--- config.mk ---
export PLATFORM = asap7
export DESIGN_NAME = next_sram_writer
export DESIGN_NICKNAME = d
export VERILOG_FILES = /design/src/rtl/next_sram_pkg.sv /design/src/rtl/next_lane_merge.sv /design/src/rtl/next_sram_writer.sv
export SDC_FILE = /design/constraint.sdc
export NUM_CORES = 1
export LEC_CHECK = 0
export BUFFER_PORTS_ARGS = -buffer_cell BUFx2_ASAP7_75t_R
export CAP_MARGIN = 20
export CORE_ASPECT_RATIO = 0.6
export CORE_MARGIN = 1
export CORE_UTILIZATION = 40
export CORNER = TC
export DETAILED_ROUTE_END_ITERATION = 12
export PLACE_DENSITY = 0.6
export SYNTH_ARGS = -nofsm -noshare
export SYNTH_HDL_FRONTEND = slang
export SYNTH_HIERARCHICAL = 1
export SYNTH_MINIMUM_KEEP_SIZE = 0
export SYNTH_SLANG_ARGS = --single-unit
--- constraint.sdc ---
# times in ps, capacitances in fF
create_clock -name clk -period 880 [get_ports clk]
set_input_delay 44 -clock clk [delete_from_list [all_inputs] [get_ports clk]]
set_output_delay 44 -clock clk [all_outputs]
set_load 1 [all_outputs]
--- src/rtl/next_sram_pkg.sv ---
// Shared types and geometry for the "next" SRAM write path.
// 256 entries x 4 bits, organised as 16 words of 16 lanes.
package next_sram_pkg;

  localparam int NEXT_ADDR_SPACE = 4;
  localparam int NEXT_Q          = 16;
  localparam int NEXT_BW         = 4;
  localparam int NEXT_IDX_W      = 8;

  // An index splits into {word, lane}; the lane is the low part.
  localparam int NEXT_LANE_W   = $clog2(NEXT_Q);
  localparam int NEXT_LANE_LSB = 0;
  localparam int NEXT_WORD_LSB = NEXT_LANE_W;

  typedef enum logic {
    IDLE,
    ACCUM
  } next_state_e;

endpackage

--- src/rtl/next_lane_merge.sv ---
// Drops one lane value into a word image and marks the lane written.
// A later value to a lane overwrites the earlier one.
module next_lane_merge
  import next_sram_pkg::*;
#(
  parameter int Q  = NEXT_Q,
  parameter int BW = NEXT_BW
) (
  input  logic [BW*Q-1:0]      cur_data,
  input  logic [Q-1:0]         cur_set,
  input  logic [$clog2(Q)-1:0] lane,
  input  logic [BW-1:0]        value,
  output logic [BW*Q-1:0]      new_data,
  output logic [Q-1:0]         new_set
);

  // Overlay the selected lane onto the current image.
  always_comb begin
    new_data = cur_data;
    new_set  = cur_set;
    new_data[lane*BW +: BW] = value;
    new_set[lane] = 1'b1;
  end

endmodule

--- src/rtl/next_sram_writer.sv ---
// Coalesces single-entry updates into lane-masked word writes
// and drives the write port of the next SRAM.
module next_sram_writer
  import next_sram_pkg::*;
#(
  parameter int ADDR_SPACE = NEXT_ADDR_SPACE,
  parameter int Q          = NEXT_Q,
  parameter int BW         = NEXT_BW,
  parameter int TIMEOUT    = 8
) (
  input  logic                          clk,
  input  logic                          rst,
  input  logic                          in_valid,
  output logic                          in_ready,
  input  logic [ADDR_SPACE+$clog2(Q)-1:0] in_idx,
  input  logic [BW-1:0]                 in_data,
  input  logic                          flush,
  output logic                          flush_done,
  output logic                          pending,
  output logic                          wsb,
  output logic [BW*Q-1:0]               wdata,
  output logic [Q-1:0]                  bytemask,
  output logic [ADDR_SPACE-1:0]         waddr
);

  localparam int LW = $clog2(Q);
  localparam int IW = ADDR_SPACE + LW;
  localparam int CW = (TIMEOUT > 1) ? $clog2(TIMEOUT) : 1;

  next_state_e           state, state_d;
  logic [ADDR_SPACE-1:0] buf_word, buf_word_d;
  logic [BW*Q-1:0]       buf_data, buf_data_d;
  logic [Q-1:0]          buf_set, buf_set_d;
  logic [CW-1:0]         cnt, cnt_d;

  logic                  wsb_d;
  logic [BW*Q-1:0]       wdata_d;
  logic [Q-1:0]          bytemask_d;
  logic [ADDR_SPACE-1:0] waddr_d;
  logic                  flush_done_d;

  logic                  accept;
  logic [ADDR_SPACE-1:0] in_word;
  logic [LW-1:0]         in_lane;
  logic                  same_word;
  logic                  timeout_hit;
  logic [BW*Q-1:0]       base_data, merged_data;
  logic [Q-1:0]          base_set, merged_set;

  assign in_ready  = ~flush;
  assign accept    = in_valid & ~flush;
  assign in_word   = in_idx[IW-1:LW];
  assign in_lane   = in_idx[LW-1:0];
  assign same_word = (in_word == buf_word);
  assign pending   = (state == ACCUM);

  assign timeout_hit = (TIMEOUT != 0) &&
                       (cnt == CW'(TIMEOUT - 1));

  // Merge into the live buffer only when extending the same word;
  // otherwise start from an empty image so stale lanes read as 0.
  assign base_data = (pending && same_word) ? buf_data : '0;
  assign base_set  = (pending && same_word) ? buf_set  : '0;

  next_lane_merge #(
    .Q  (Q),
    .BW (BW)
  ) u_merge (
    .cur_data (base_data),
    .cur_set  (base_set),
    .lane     (in_lane),
    .value    (in_data),
    .new_data (merged_data),
    .new_set  (merged_set)
  );

  // Next-state, buffer update and write emission.
  always_comb begin
    state_d      = state;
    buf_word_d   = buf_word;
    buf_data_d   = buf_data;
    buf_set_d    = buf_set;
    cnt_d        = cnt;
    wsb_d        = 1'b1;
    bytemask_d   = '1;
    wdata_d      = wdata;
    waddr_d      = waddr;
    flush_done_d = 1'b0;
    unique case (state)
      IDLE: begin
        if (accept) begin
          buf_word_d = in_word;
          buf_data_d = merged_data;
          buf_set_d  = merged_set;
          cnt_d      = '0;
          state_d    = ACCUM;
        end else if (flush) begin
          flush_done_d = 1'b1;
        end
      end
      ACCUM: begin
        if (flush || (!accept && timeout_hit) ||
            (accept && !same_word)) begin
          wsb_d      = 1'b0;
          wdata_d    = buf_data;
          waddr_d    = buf_word;
          bytemask_d = ~buf_set;
        end
        if (flush) begin
          flush_done_d = 1'b1;
          buf_data_d   = '0;
          buf_set_d    = '0;
          state_d      = IDLE;
        end else if (accept) begin
          buf_word_d = in_word;
          buf_data_d = merged_data;
          buf_set_d  = merged_set;
          cnt_d      = '0;
        end else if (timeout_hit) begin
          buf_data_d = '0;
          buf_set_d  = '0;
          state_d    = IDLE;
        end else begin
          cnt_d = cnt + 1'b1;
        end
      end
      default: state_d = IDLE;
    endcase
  end

  // State register.
  always_ff @(posedge clk or posedge rst) begin
    if (rst) state <= IDLE;
    else     state <= state_d;
  end

  // Buffer, idle counter and registered SRAM-side outputs.
  always_ff @(posedge clk or posedge rst) begin
    if (rst) begin
      buf_word   <= '0;
      buf_data   <= '0;
      buf_set    <= '0;
      cnt        <= '0;
      wsb        <= 1'b1;
      wdata      <= '0;
      bytemask   <= '1;
      waddr      <= '0;
      flush_done <= 1'b0;
    end else begin
      buf_word   <= buf_word_d;
      buf_data   <= buf_data_d;
      buf_set    <= buf_set_d;
      cnt        <= cnt_d;
      wsb        <= wsb_d;
      wdata      <= wdata_d;
      bytemask   <= bytemask_d;
      waddr      <= waddr_d;
      flush_done <= flush_done_d;
    end
  end

endmodule
## Yosys cells after proc, flatten, opt, wreduce, memory -nomap -nowiden

Index checks and enable logic that the tools add are counted.

- $mul: 0
- Reductions and logical operators: 11
- Shift operators: 2
- Bitwise logic cells: 5
- Equality and inequality tests: 6
- Add/sub/neg operators: 2
- Divide/modulo/power cells: 0
- Order comparisons: 2
- Mux-type cells: 35

Operators by type and width:

| operator | count |
|---|---|
| $mux 64 | 5 |
| $pmux 64 s2 | 1 |
| $mux 16 | 7 |
| $bwmux 64 | 1 |
| $shift 4x34->64 const A | 1 |
| $shiftx 4x34->64 | 1 |
| $neg 6->34 | 1 |
| $pmux 16 s2 | 1 |
| $not 16->16 | 1 |
| $or 16x16->16 | 1 |
| $mux 3 | 4 |
| $mux 1 | 9 |
| $mux 4 | 2 |
| $pmux 4 s2 | 1 |
| $pmux 3 s2 | 1 |
| $lt 4x5->1 const B | 1 |
| $demux 1 s4 | 1 |
| $eq 4x4->1 | 1 |
| $ge 4x1->1 const B | 1 |
| $logic_and 1x1->1 | 4 |
| $ne 2x2->1 const B | 2 |
| $ne 4x2->1 const B | 1 |
| $pmux 1 s2 | 2 |
| $reduce_and 2->1 | 2 |
| other kinds (8) | 11 |

- Word-level logic and storage cells: 73
- Latch bits: 0
- Memories kept: 0
- Register bits after elaboration: 174
- Bits in read-only memories: 0
- Memory bits (writable): 0

## Depth between registers and ports, before layout

Gate-level depths: netlist (run 1).

- Depth after elaboration: 8
- Gate-level depth with buffers: 10
- Mapped depth without buffers: 7

## Hierarchy

Netlist (run 1), hierarchy kept.

By module, submodules not included:

| module | times used | area an instance (um^2) | cells each |
|---|---|---|---|
| next_sram_writer | 1 | 123.391 | 766 |
| next_lane_merge | 1 | 19.814 | 214 |

## Worst setup path before layout (run 1)

No wires, ideal clock.

- Path type: register to register
- From: register buf_word[3]
- To: register buf_set[10]
- Path slack: 574.0 ps
- Setup time: 21.7 ps
- Cell stages (with the launch flop): 11
- Arrival time: 284.3 ps
- Buffers on the path: 3
- Period minus slack after synthesis: 306.0 ps
- Cell sequence: DFFASRHQNx1 > XNOR2x1 > OR4x1 > BUFx3 > OR2x2 > BUFx3 > BUFx3 > NOR2x1 > INVx1 > NAND2x1 > AO32x1

- Longest elaborated chain between the ends: 7
- Elaborated cells on any way between the ends: 8
- Classes of those cells: eq/ne: 1; mux: 5; bitwise: 1; reduce/logical: 1

Ends and longest elaborated chain:

| what | RTL line | source |
|---|---|---|
| start: declaration | next_sram_writer.sv:31 | `logic [ADDR_SPACE-1:0] buf_word, buf_word_d;` |
| start signal: assignment | next_sram_writer.sv:150 | `buf_word <= buf_word_d;` |
| $eq 4x4->1 * | next_sram_writer.sv:54 | `assign same_word = (in_word == buf_word);` |
| $logic_and 1x1->1 * | next_sram_writer.sv:63 | `assign base_set = (pending && same_word) ? buf_set : '0;` |
| $mux 16 * | next_sram_writer.sv:63 |  |
| net base_set[10] | next_sram_writer.sv:48 | `logic [Q-1:0] base_set, merged_set;` |
| $or 16x16->16 (no source line) * | -- |  |
| net merged_set[10] | next_sram_writer.sv:48 |  |
| $mux 16 | next_sram_writer.sv:114 | `end else if (accept) begin` |
| $mux 16 | next_sram_writer.sv:109 | `if (flush) begin` |
| $pmux 16 s2 * | next_sram_writer.sv:89 | `unique case (state)` |
| end signal: assignment | next_sram_writer.sv:152 | `buf_set <= buf_set_d;` |
| end: declaration | next_sram_writer.sv:33 | `logic [Q-1:0] buf_set, buf_set_d;` |

Mark *: on every way through the listed nets, which the timed path passes. The rest lies on a longest branch. The select of a mux whose other input is x is not followed.
A chain may end at the register's enable or synchronous reset.

## Worst setup path after layout (run 1)

- From: register buf_word[1]
- To: register buf_data[32]

- Longest elaborated chain between the ends: 7
- Elaborated cells on any way between the ends: 8
- Classes of those cells: eq/ne: 1; mux: 6; reduce/logical: 1

Ends and longest elaborated chain:

| what | RTL line | source |
|---|---|---|
| $eq 4x4->1 * | next_sram_writer.sv:54 |  |
| $logic_and 1x1->1 * | next_sram_writer.sv:62 | `assign base_data = (pending && same_word) ? buf_data : '0;` |
| $mux 64 * | next_sram_writer.sv:62 |  |
| net base_data[32] | next_sram_writer.sv:47 | `logic [BW*Q-1:0] base_data, merged_data;` |
| $bwmux 64 * | next_lane_merge.sv:21 | `new_data[lane*BW +: BW] = value;` |
| net merged_data[32] | next_sram_writer.sv:47 |  |
| $mux 64 | next_sram_writer.sv:114 |  |
| $mux 64 | next_sram_writer.sv:109 |  |
| $pmux 64 s2 * | next_sram_writer.sv:89 |  |
| end signal: assignment | next_sram_writer.sv:151 | `buf_data <= buf_data_d;` |
| end: declaration | next_sram_writer.sv:32 | `logic [BW*Q-1:0] buf_data, buf_data_d;` |

Marked as above.

==> results.sh, run 1 <==
export IMPL_yosysTopAreaCell="DFFASRHQNx1"
export IMPL_stdcell_count=1307
export IMPL_routed_wl_m3_um=1490
export IMPL_grt_max_degree=87
export IMPL_wl_per_cell_um=2.57
export IMPL_startpoint_type="flop"
export IMPL_clk_latency_ps=80
export IMPL_dp_hpwl_um=2020
export IMPL_ir_drop_v=0.00145
export IMPL_rsz0062_at_grt="no"
export IMPL_power_density_nw_per_um2=3800
export IMPL_mostFrequentLayoutCell="INVx1"
export IMPL_crit_required_ps=949
export IMPL_dp_cells=1272
export IMPL_worstPathArrival_ps=542
export IMPL_row_count=53
export IMPL_cp_end_kind="flop"
export IMPL_crit_fanout=58
export IMPL_stdcell_area_um2=161
export IMPL_drcViolationCount=0
export IMPL_synth_ff_type="DFFASRHQNx1"
export IMPL_tightest_slew_ps=282
export IMPL_m2_length_um=1440
export IMPL_skew_ps=7.03
export IMPL_coreArea_um2=349
export IMPL_grt_overflow_total=0
export IMPL_layout_common_cells="185 x INVx1, 174 x DFFASRHQNx1, 174 x TIEHIx1"
export IMPL_power_uw=614
export IMPL_area_growth_pct=12.7
export IMPL_maxCapViolations=0
export IMPL_htreeDepth=4
export IMPL_vias=10252
export IMPL_relSlewSlack=0.120
export IMPL_fill_cells=1728
export IMPL_drtIter0Drc=279
export IMPL_cts_resized=0
export IMPL_ys_seq_area_frac=0.461
export IMPL_synthCells=980
export IMPL_place_area_um2=154
export IMPL_period_share=0.538
export IMPL_dp_slack_ps=429
export IMPL_p_leak_uw=0.106
export IMPL_layout_drive_gt1_share=0.291
export IMPL_die_height_um=16.7
export IMPL_start_util=0.411
export IMPL_place_congestion=0.551
export IMPL_cts_num_sinks=174
export IMPL_finalMaxSlewViolations=0
export IMPL_clock_root_buffer="BUFx8"
export IMPL_ioPinCount=104
export IMPL_cts_path_max_buffers=2
export IMPL_post_drt_via_cell_ratio=7.84
export IMPL_postSynth_asyncResetShare=1.00
export IMPL_groute_usage_overall=0.0914
export IMPL_grt_pass1_vias=8991
export IMPL_cts_tree="done"
export IMPL_die_width_um=26.4
export IMPL_cts_made_buffers=17
export IMPL_drtPass1Iterations=4
export IMPL_synth_seq_cells=174
export IMPL_synth_top_cell_area_share=0.461
export IMPL_status="finished clean"
export IMPL_worstHoldPathType="in2async"
export IMPL_antennaDiodeCount=0
export IMPL_yosysUniqueCellTypes=28
export IMPL_wl_um=3360
export IMPL_setup_tns_ps=0
export IMPL_synth_area_per_cell_um2=0.146
export IMPL_setup_ws_ps=407
export IMPL_hold_viol_final=0
export IMPL_fin_nets=1204
export IMPL_ant_nets=0
export IMPL_m4_length_um=337
export IMPL_netlist_top_cells_area="DFFASRHQNx1 46%, AO211x2 11%, AO32x1 6.5%"
export IMPL_path_class="reg2reg"
export IMPL_grt_first_pass_wirelength_um=5140
export IMPL_clkTransAtPathRegs_ps=15
export IMPL_finalCriticalPeriod_ps=473
export IMPL_port_buffers=103
export IMPL_dieArea_um2=440
export IMPL_synth_area_um2=143
export IMPL_yosys_warnings=33
export IMPL_fmax_ghz=2.11
export IMPL_setup_viol=0
power by group:
group | internal (uW) | leakage, uW | switching [uW]
Sequential | 200 | 0.0284 | 9.33
Clock | 155 | 0.0109 | 105
Combinational | 66.1 | 0.0663 | 78.2
Total | 421 | 0.106 | 193
sequential cells by signal (all words and copies together) (netlist names):
name        cells
buf_data       64
buf_set        16
buf_word        4
bytemask       16
cnt             3
flush_done      1
pending         1
waddr           4
wdata          64
wsb             1
cells by family after synthesis:
family	share of synthesized area
XOR/XNOR	0.00489
other	0.000305
AO/OA/AOI/OAI	0.280
AND/OR/NAND/NOR	0.136
flip-flops	0.461
buffers and inverters	0.118
metrics by stage:
stage | utilization | hold slack [ps]
global placement | 0.442 | 64.8
floorplan | - | 33.6
detailed placement | 0.442 | 64.5
global route | 0.463 | 6.24
finish | 0.463 | 1.44
CTS | 0.463 | 7.58
final timing paths:
check                                        start                        to  slack [ps]  cells past startpoint
setup / recovery           buf_word[1]$_DFFE_PP0P_  buf_data[32]$_DFFE_PP0P_         407                      7
hold / removal                                 rst     wdata[15]$_DFFE_PP0P_           1                      3
setup reg to reg           buf_word[1]$_DFFE_PP0P_  buf_data[32]$_DFFE_PP0P_         407                      7
hold reg to reg                 cnt[2]$_DFFE_PP0P_        cnt[2]$_DFFE_PP0P_          69                      1
max in group asynchronous                      rst  buf_data[45]$_DFFE_PP0P_         672                      4
min in group clk                         in_idx[6]   buf_word[2]$_DFFE_PP0P_          11                      3
cells in the mapped netlist (16+ instances only):
cell	instances
AND4x1	32
OA21x2	75
NOR2x1	84
AND3x1	16
AO21x2	28
NAND2x1	18
AND5x1	16
AO211x2	68
AO32x1	80
DFFASRHQNx1	174
OR2x2	18
AO21x1	41
INVx1	187
BUFx3	31
BUFx2	60
critical path: stages (launching register included):
cell and delay, ps:
DFFASRHQNx1 66, XNOR2x1 26, OR4x1 28, OR2x2 74, BUFx3 109, NOR2x1 33, AO21x2 33, AO32x1 31
per-layer routing:
metal,global-route usage,share of wire
M7,0.000384,0
M6,0,0
M5,0.0211,0.026
M4,0.0287,0.10
M3,0.157,0.44
M2,0.246,0.43
layout make-up:
type                    count  area (um^2)  share of cell area
tie cells                 174         7.61              0.0471
multi-input cells         513         60.3               0.374
well taps                 106         3.09              0.0191
flip-flops and latches    174         66.0               0.409
clock inverters             9        0.889             0.00551
inverters                 192         8.57              0.0531
repair buffers            116         8.72              0.0540
clock buffers              23         6.27              0.0388
timing repair:
action,CTS,global route
setup buffers,0,0
setup endpoints to repair,0,0
endpoints found under the hold margin,24,0
hold buffers,3,0
(Power assumes the default switching activity.)
==> run 2, diff against run 1 <==
PLACE_DENSITY = 0.63   (was 0.6)
clock period = 405 ps   (was 880 ps; I/O delays follow)
==> run 2 against run 1 <==
Critical path type unchanged. Sequential cell count unchanged. Count of clock-buffer cells in the layout is 3 higher. Utilization grew 0.41 points. Worst hold slack better by 3.1 ps.
==> results.sh, run 2 (synthesis gave the netlist of run 1 again) <==
export IMPL_wl_per_cell_um=2.56
export IMPL_layout_common_cells="185 x INVx1, 174 x DFFASRHQNx1, 174 x TIEHIx1"
export IMPL_cts_path_max_buffers=2
export IMPL_cts_hold_buf=12
export IMPL_hold_ws_ps=4.55
export IMPL_grt_first_pass_wirelength_um=5180
export IMPL_routed_wl_m3_um=1520
export IMPL_rsz0062_at_grt="no"
export IMPL_rrSetupSlack_ps=64
export IMPL_grt_overflow_total=0
export IMPL_final_seq_area_um2=66.0
export IMPL_m2_length_um=1380
export IMPL_switching_share=0.305
export IMPL_setup_ws_ps=63.6
export IMPL_cts_num_sinks=174
export IMPL_layout_drive_gt1_share=0.298
export IMPL_stdcell_count=1320
export IMPL_fin_nets=1217
export IMPL_power_frac_comb=0.236
export IMPL_dp_hpwl_um=2040
export IMPL_maxCapViolations=0
export IMPL_fmax_ghz=2.93
export IMPL_grt_max_degree=84
export IMPL_dieArea_um2=440
export IMPL_power_uw=1340
export IMPL_p_leak_uw=0.108
export IMPL_dp_cells=1276
export IMPL_vias=10351
export IMPL_seqPwrFrac=0.339
export IMPL_clock_root_buffer="BUFx8"
export IMPL_crit_fanout=68
export IMPL_antennaDiodeCount=0
export IMPL_clkPwrFrac=0.424
export IMPL_multi_input_area_um2=60.3
export IMPL_tightest_slew_ps=213
export IMPL_drtPass1Iterations=4
export IMPL_hold_viol_final=0
export IMPL_finalMaxSlewViolations=0
export IMPL_relSlewSlack=0.334
export IMPL_start_util=0.411
export IMPL_period_share=0.843
export IMPL_ioPinCount=104
export IMPL_setup_viol=0
export IMPL_path_class="reg2reg"
export IMPL_finalCriticalPeriod_ps=341
export IMPL_power_density_nw_per_um2=8220
export IMPL_dp_slack_ps=78.6
export IMPL_place_congestion=0.549
export IMPL_die_width_um=26.4
export IMPL_m4_length_um=394
export IMPL_holdCritStartpoint="in_idx[4]"
export IMPL_coreArea_um2=349
export IMPL_fill_cells=1795
export IMPL_row_count=53
export IMPL_startpoint_type="flop"
export IMPL_p_int_uw=930
export IMPL_worstHoldEndpoint="buf_word[0]$_DFFE_PP0P_"
export IMPL_reg2reg_to="wdata[36]$_DFFE_PP0P_"
export IMPL_grt_pass1_vias=9319
export IMPL_crit_required_ps=464
export IMPL_ff2ff_path_depth=5
export IMPL_cpPeakStageDelay_ps=77
export IMPL_groute_usage_overall=0.0926
export IMPL_crit_family="compound AO/OA/AOI/OAI gates"
export IMPL_status="finished clean"
export IMPL_worstReg2RegStart="cnt[2]$_DFFE_PP0P_"
export IMPL_path_cells="OR4x1 > AOI21x1 > BUFx6f > AO211x2 > OA21x2"
export IMPL_top_regs="buf_data x64, wdata x64"
export IMPL_netSwitchingPower_uw=409
export IMPL_cts_resized=0
export IMPL_htreeDepth=4
export IMPL_area_growth_pct=13.7
export IMPL_cts_made_buffers=17
export IMPL_wl_um=3380
export IMPL_die_height_um=16.7
export IMPL_ir_drop_v=0.00310
export IMPL_whs_path_depth=4
export IMPL_drtIter0Drc=409
export IMPL_mostFrequentLayoutCell="INVx1"
export IMPL_clkTransAtPathRegs_ps=14
export IMPL_cp_slowest_cell="DFFASRHQNx1"
export IMPL_path_buf_inv=1
export IMPL_worstPathArrival_ps=401
export IMPL_setup_tns_ps=0
export IMPL_cp_end_kind="flop"
export IMPL_clk_latency_ps=81
export IMPL_skew_ps=6.16
export IMPL_ant_nets=0
export IMPL_port_buffers=103
export IMPL_post_drt_via_cell_ratio=7.84
export IMPL_worstHoldPathType="in2reg"
export IMPL_drcViolationCount=0
export IMPL_cts_tree="done"
export IMPL_cts_setup_buffers=0
run 2: cell count changes in the layout (fill, tap and decap cells not counted), sizes merged:
cell	change
BUF	+16
INV	-3
run 2: area by class of cell:
class	instances	share of cell area
clock inverters	6	0.00331
clock buffers	26	0.0411
flip-flops and latches	174	0.405
inverters	192	0.0527
tie cells	174	0.0467
multi-input cells	513	0.370
well taps	106	0.0190
repair buffers	129	0.0619
run 2: routing by layer:
metal | share of wire | track usage
M4 | 0.12 | 0.0311
M2 | 0.41 | 0.238
M3 | 0.45 | 0.167
M6 | 0 | 0
M5 | 0.027 | 0.0227
M7 | 0 | 0
run 2: worst min-delay path: cells and delay by family:
| kind | cells | cell delay, ps |
|---|---|---|
| buf+inv | 2 | 35 |
| simple gates | 1 | 26 |
| compound gates | 1 | 17 |
run 2: power by group through the flow:
| stage | registers (uW) | logic [uW] | clock network (uW) |
|---|---|---|---|
| after floorplan | 459 | 248 | 0 |
| after global placement | 461 | 314 | 0 |
| after detailed placement | 462 | 316 | 0 |
| after CTS | 455 | 319 | 574 |
| after global routing | 457 | 334 | 590 |
| final | 454 | 317 | 569 |
run 2: through the flow:
stage	cell area, um^2	util
finish	163	0.467
detailed placement	155	0.444
CTS	163	0.467
global placement	155	0.444
global route	163	0.467
floorplan	151	-
run 2: worst max path at each step:
stage          depth (start not counted)                       to               startpoint
4_1_cts                                8   buf_set[6]$_DFFE_PP0P_  buf_word[3]$_DFFE_PP0P_
3_5_place_dp                           8   buf_set[7]$_DFFE_PP0P_  buf_word[3]$_DFFE_PP0P_
5_1_grt                                8  buf_set[13]$_DFFE_PP0P_  buf_word[3]$_DFFE_PP0P_
3_3_place_gp                           8   buf_set[7]$_DFFE_PP0P_  buf_word[3]$_DFFE_PP0P_
6_report                               5    wdata[36]$_DFFE_PP0P_       cnt[2]$_DFFE_PP0P_
2_1_floorplan                          1    bytemask[0]$_DFF_PP1_                      rst
==> run 3, diff against run 2 <==
PLACE_DENSITY = 0.6   (was 0.63)
clock period = 340 ps   (was 405 ps; I/O delays follow)
==> run 3 against run 2 <==
Non-clock buffer count up 15. Highest routed layer unchanged. Clock skew down 0.19 ps. Routed wire length is 2.3% lower. Final cell count grew 1.1%.
==> results.sh, run 3 (synthesis gave the netlist of run 1 again) <==
export IMPL_grt_max_degree=86
export IMPL_fill_cells=1785
export IMPL_period_share=0.933
export IMPL_reg2reg_to="wdata[29]$_DFFE_PP0P_"
export IMPL_worstPathArrival_ps=387
export IMPL_htreeDepth=4
export IMPL_holdCritStartpoint="in_valid"
export IMPL_cp_end_kind="flop"
export IMPL_rrSetupSlack_ps=23
export IMPL_tightest_slew_ps=196
export IMPL_clkPwrFrac=0.417
export IMPL_fin_nets=1232
export IMPL_ff2ff_path_depth=6
export IMPL_finalMaxSlewViolations=0
export IMPL_final_seq_area_um2=66.0
export IMPL_grt_first_pass_wirelength_um=5070
export IMPL_p_int_uw=1070
export IMPL_worstHoldPathType="in2reg"
export IMPL_dp_hpwl_um=2130
export IMPL_cts_made_buffers=17
export IMPL_path_class="reg2reg"
export IMPL_cts_tree="done"
export IMPL_area_growth_pct=15.0
export IMPL_setup_tns_ps=0
export IMPL_hold_ws_ps=10.4
export IMPL_grt_use_m4=0.0246
export IMPL_setup_ws_ps=22.7
export IMPL_fmax_ghz=3.15
export IMPL_crit_family="compound AO/OA/AOI/OAI gates"
export IMPL_cts_setup_buffers=0
export IMPL_path_buf_inv=2
export IMPL_clock_root_buffer="BUFx8"
export IMPL_drcViolationCount=0
export IMPL_path_cells="OR4x1 > AOI21x1 > BUFx3 > AOI21x1 > BUFx6f > OA21x2"
export IMPL_cpPeakStageDelay_ps=77
export IMPL_ioPinCount=104
export IMPL_whs_path_depth=4
export IMPL_multi_input_area_um2=60.3
export IMPL_worstReg2RegStart="cnt[2]$_DFFE_PP0P_"
export IMPL_drtIter0Drc=304
export IMPL_layout_common_cells="185 x INVx1, 174 x DFFASRHQNx1, 174 x TIEHIx1"
export IMPL_drtPass1Iterations=4
export IMPL_relSlewSlack=0.387
export IMPL_routed_wl_m3_um=1430
export IMPL_die_height_um=16.7
export IMPL_stdcell_count=1335
export IMPL_m3_usage=0.153
export IMPL_dp_cells=1288
export IMPL_coreArea_um2=349
export IMPL_finalCriticalPeriod_ps=317
export IMPL_m4_length_um=357
export IMPL_antennaDiodeCount=0
export IMPL_layout_drive_gt1_share=0.307
export IMPL_wl_um=3300
export IMPL_cts_path_max_buffers=2
export IMPL_dp_slack_ps=34.5
export IMPL_cp_slowest_cell="DFFASRHQNx1"
export IMPL_rsz0062_at_grt="no"
export IMPL_crit_fanout=41
export IMPL_groute_usage_overall=0.0907
export IMPL_post_drt_via_cell_ratio=7.71
export IMPL_row_count=53
export IMPL_vias=10295
export IMPL_skew_ps=5.96
export IMPL_hold_viol_final=0
export IMPL_ir_drop_v=0.00531
export IMPL_worstHoldEndpoint="pending$_DFF_PP0_"
export IMPL_clkTransAtPathRegs_ps=14
export IMPL_cts_num_sinks=174
export IMPL_clk_latency_ps=81
export IMPL_switching_share=0.323
export IMPL_power_density_nw_per_um2=9610
export IMPL_grtUsagem2=0.250
export IMPL_seqPwrFrac=0.342
export IMPL_start_util=0.411
export IMPL_startpoint_type="flop"
export IMPL_top_usage_layer="M2"
export IMPL_status="finished clean"
export IMPL_cpMostUsedCell="AOI21x1"
export IMPL_cts_resized=0
export IMPL_place_congestion=0.544
export IMPL_die_width_um=26.4
export IMPL_setup_viol=0
export IMPL_wl_per_cell_um=2.47
export IMPL_grt_overflow_total=0
export IMPL_final_util=0.473
export IMPL_ant_nets=0
export IMPL_mostFrequentLayoutCell="INVx1"
export IMPL_port_buffers=103
export IMPL_p_leak_uw=0.110
export IMPL_maxCapViolations=0
export IMPL_power_frac_comb=0.241
export IMPL_m2_length_um=1440
export IMPL_netSwitchingPower_uw=511
export IMPL_grt_pass1_vias=8827
export IMPL_top_regs="buf_data x64, wdata x64"
export IMPL_crit_required_ps=410
export IMPL_dieArea_um2=440
## run 3: cell count changes in the layout (fill, tap and decap cells not counted)
cell | before | now
INVx3 | 3 | 4
INVx5 | 2 | 4
BUFx3 | 7 | 13
BUFx8 | 3 | 2
BUFx10 | 5 | 3
INVx6 | 1 | 3
BUFx6f | 6 | 11
CKINVDCx5p33 | 0 | 2
## run 3: per-stage QoR
stage	total power (uW)	area, um^2
2_1_floorplan	842	151
3_3_place_gp	929	156
3_5_place_dp	931	156
4_1_cts	1590	165
5_1_grt	1630	165
6_report	1580	165
## run 3: power groups by stage
stage                     Clock [uW]  Combinational [uW]  Sequential, uW
after global routing             685                 404             543
after CTS                        665                 385             541
after detailed placement           0                 381             550
final                            659                 382             541
after floorplan                    0                 295             547
after global placement             0                 380             549
## run 3: timing repair
item	CTS	global route
endpoints found under the setup margin	0	0
hold buffers	15	0
hold endpoints to repair	39	0
## run 3: routing by layer
metal / part of all wire / up-vias
M1: - / 3638
M2: 0.43 / 5773
M3: 0.43 / 796
M4: 0.11 / 88
M5: 0.025 / 0
M6: 0 / 0
M7: 0 / -
## run 3: worst max path at each step
stage,endpoint,slack (ps),startpoint,cells after the start
after floorplan,buf_set[10]$_DFFE_PP0P_,34,buf_word[3]$_DFFE_PP0P_,10
after global placement,buf_set[5]$_DFFE_PP0P_,38,buf_word[3]$_DFFE_PP0P_,8
after detailed placement,buf_set[10]$_DFFE_PP0P_,34,buf_word[0]$_DFFE_PP0P_,8
after CTS,buf_set[11]$_DFFE_PP0P_,31,buf_word[0]$_DFFE_PP0P_,8
after global routing,buf_set[5]$_DFFE_PP0P_,15,buf_word[3]$_DFFE_PP0P_,8
final,wdata[29]$_DFFE_PP0P_,23,cnt[2]$_DFFE_PP0P_,6
## run 3: tightest hold or removal path: stages
cell and delay (ps):
BUFx2 18, BUFx6f 33, AOI21x1 22, NOR2x1 10
## run 3: area by class of cell
cell class / count / share of cell area
clock buffer: 19 / 0.0345
clock inverter: 13 / 0.0103
inverter: 192 / 0.0521
multi-input combinational: 513 / 0.366
sequential: 174 / 0.400
tap: 106 / 0.0188
tie: 174 / 0.0462
timing repair buffer: 144 / 0.0714
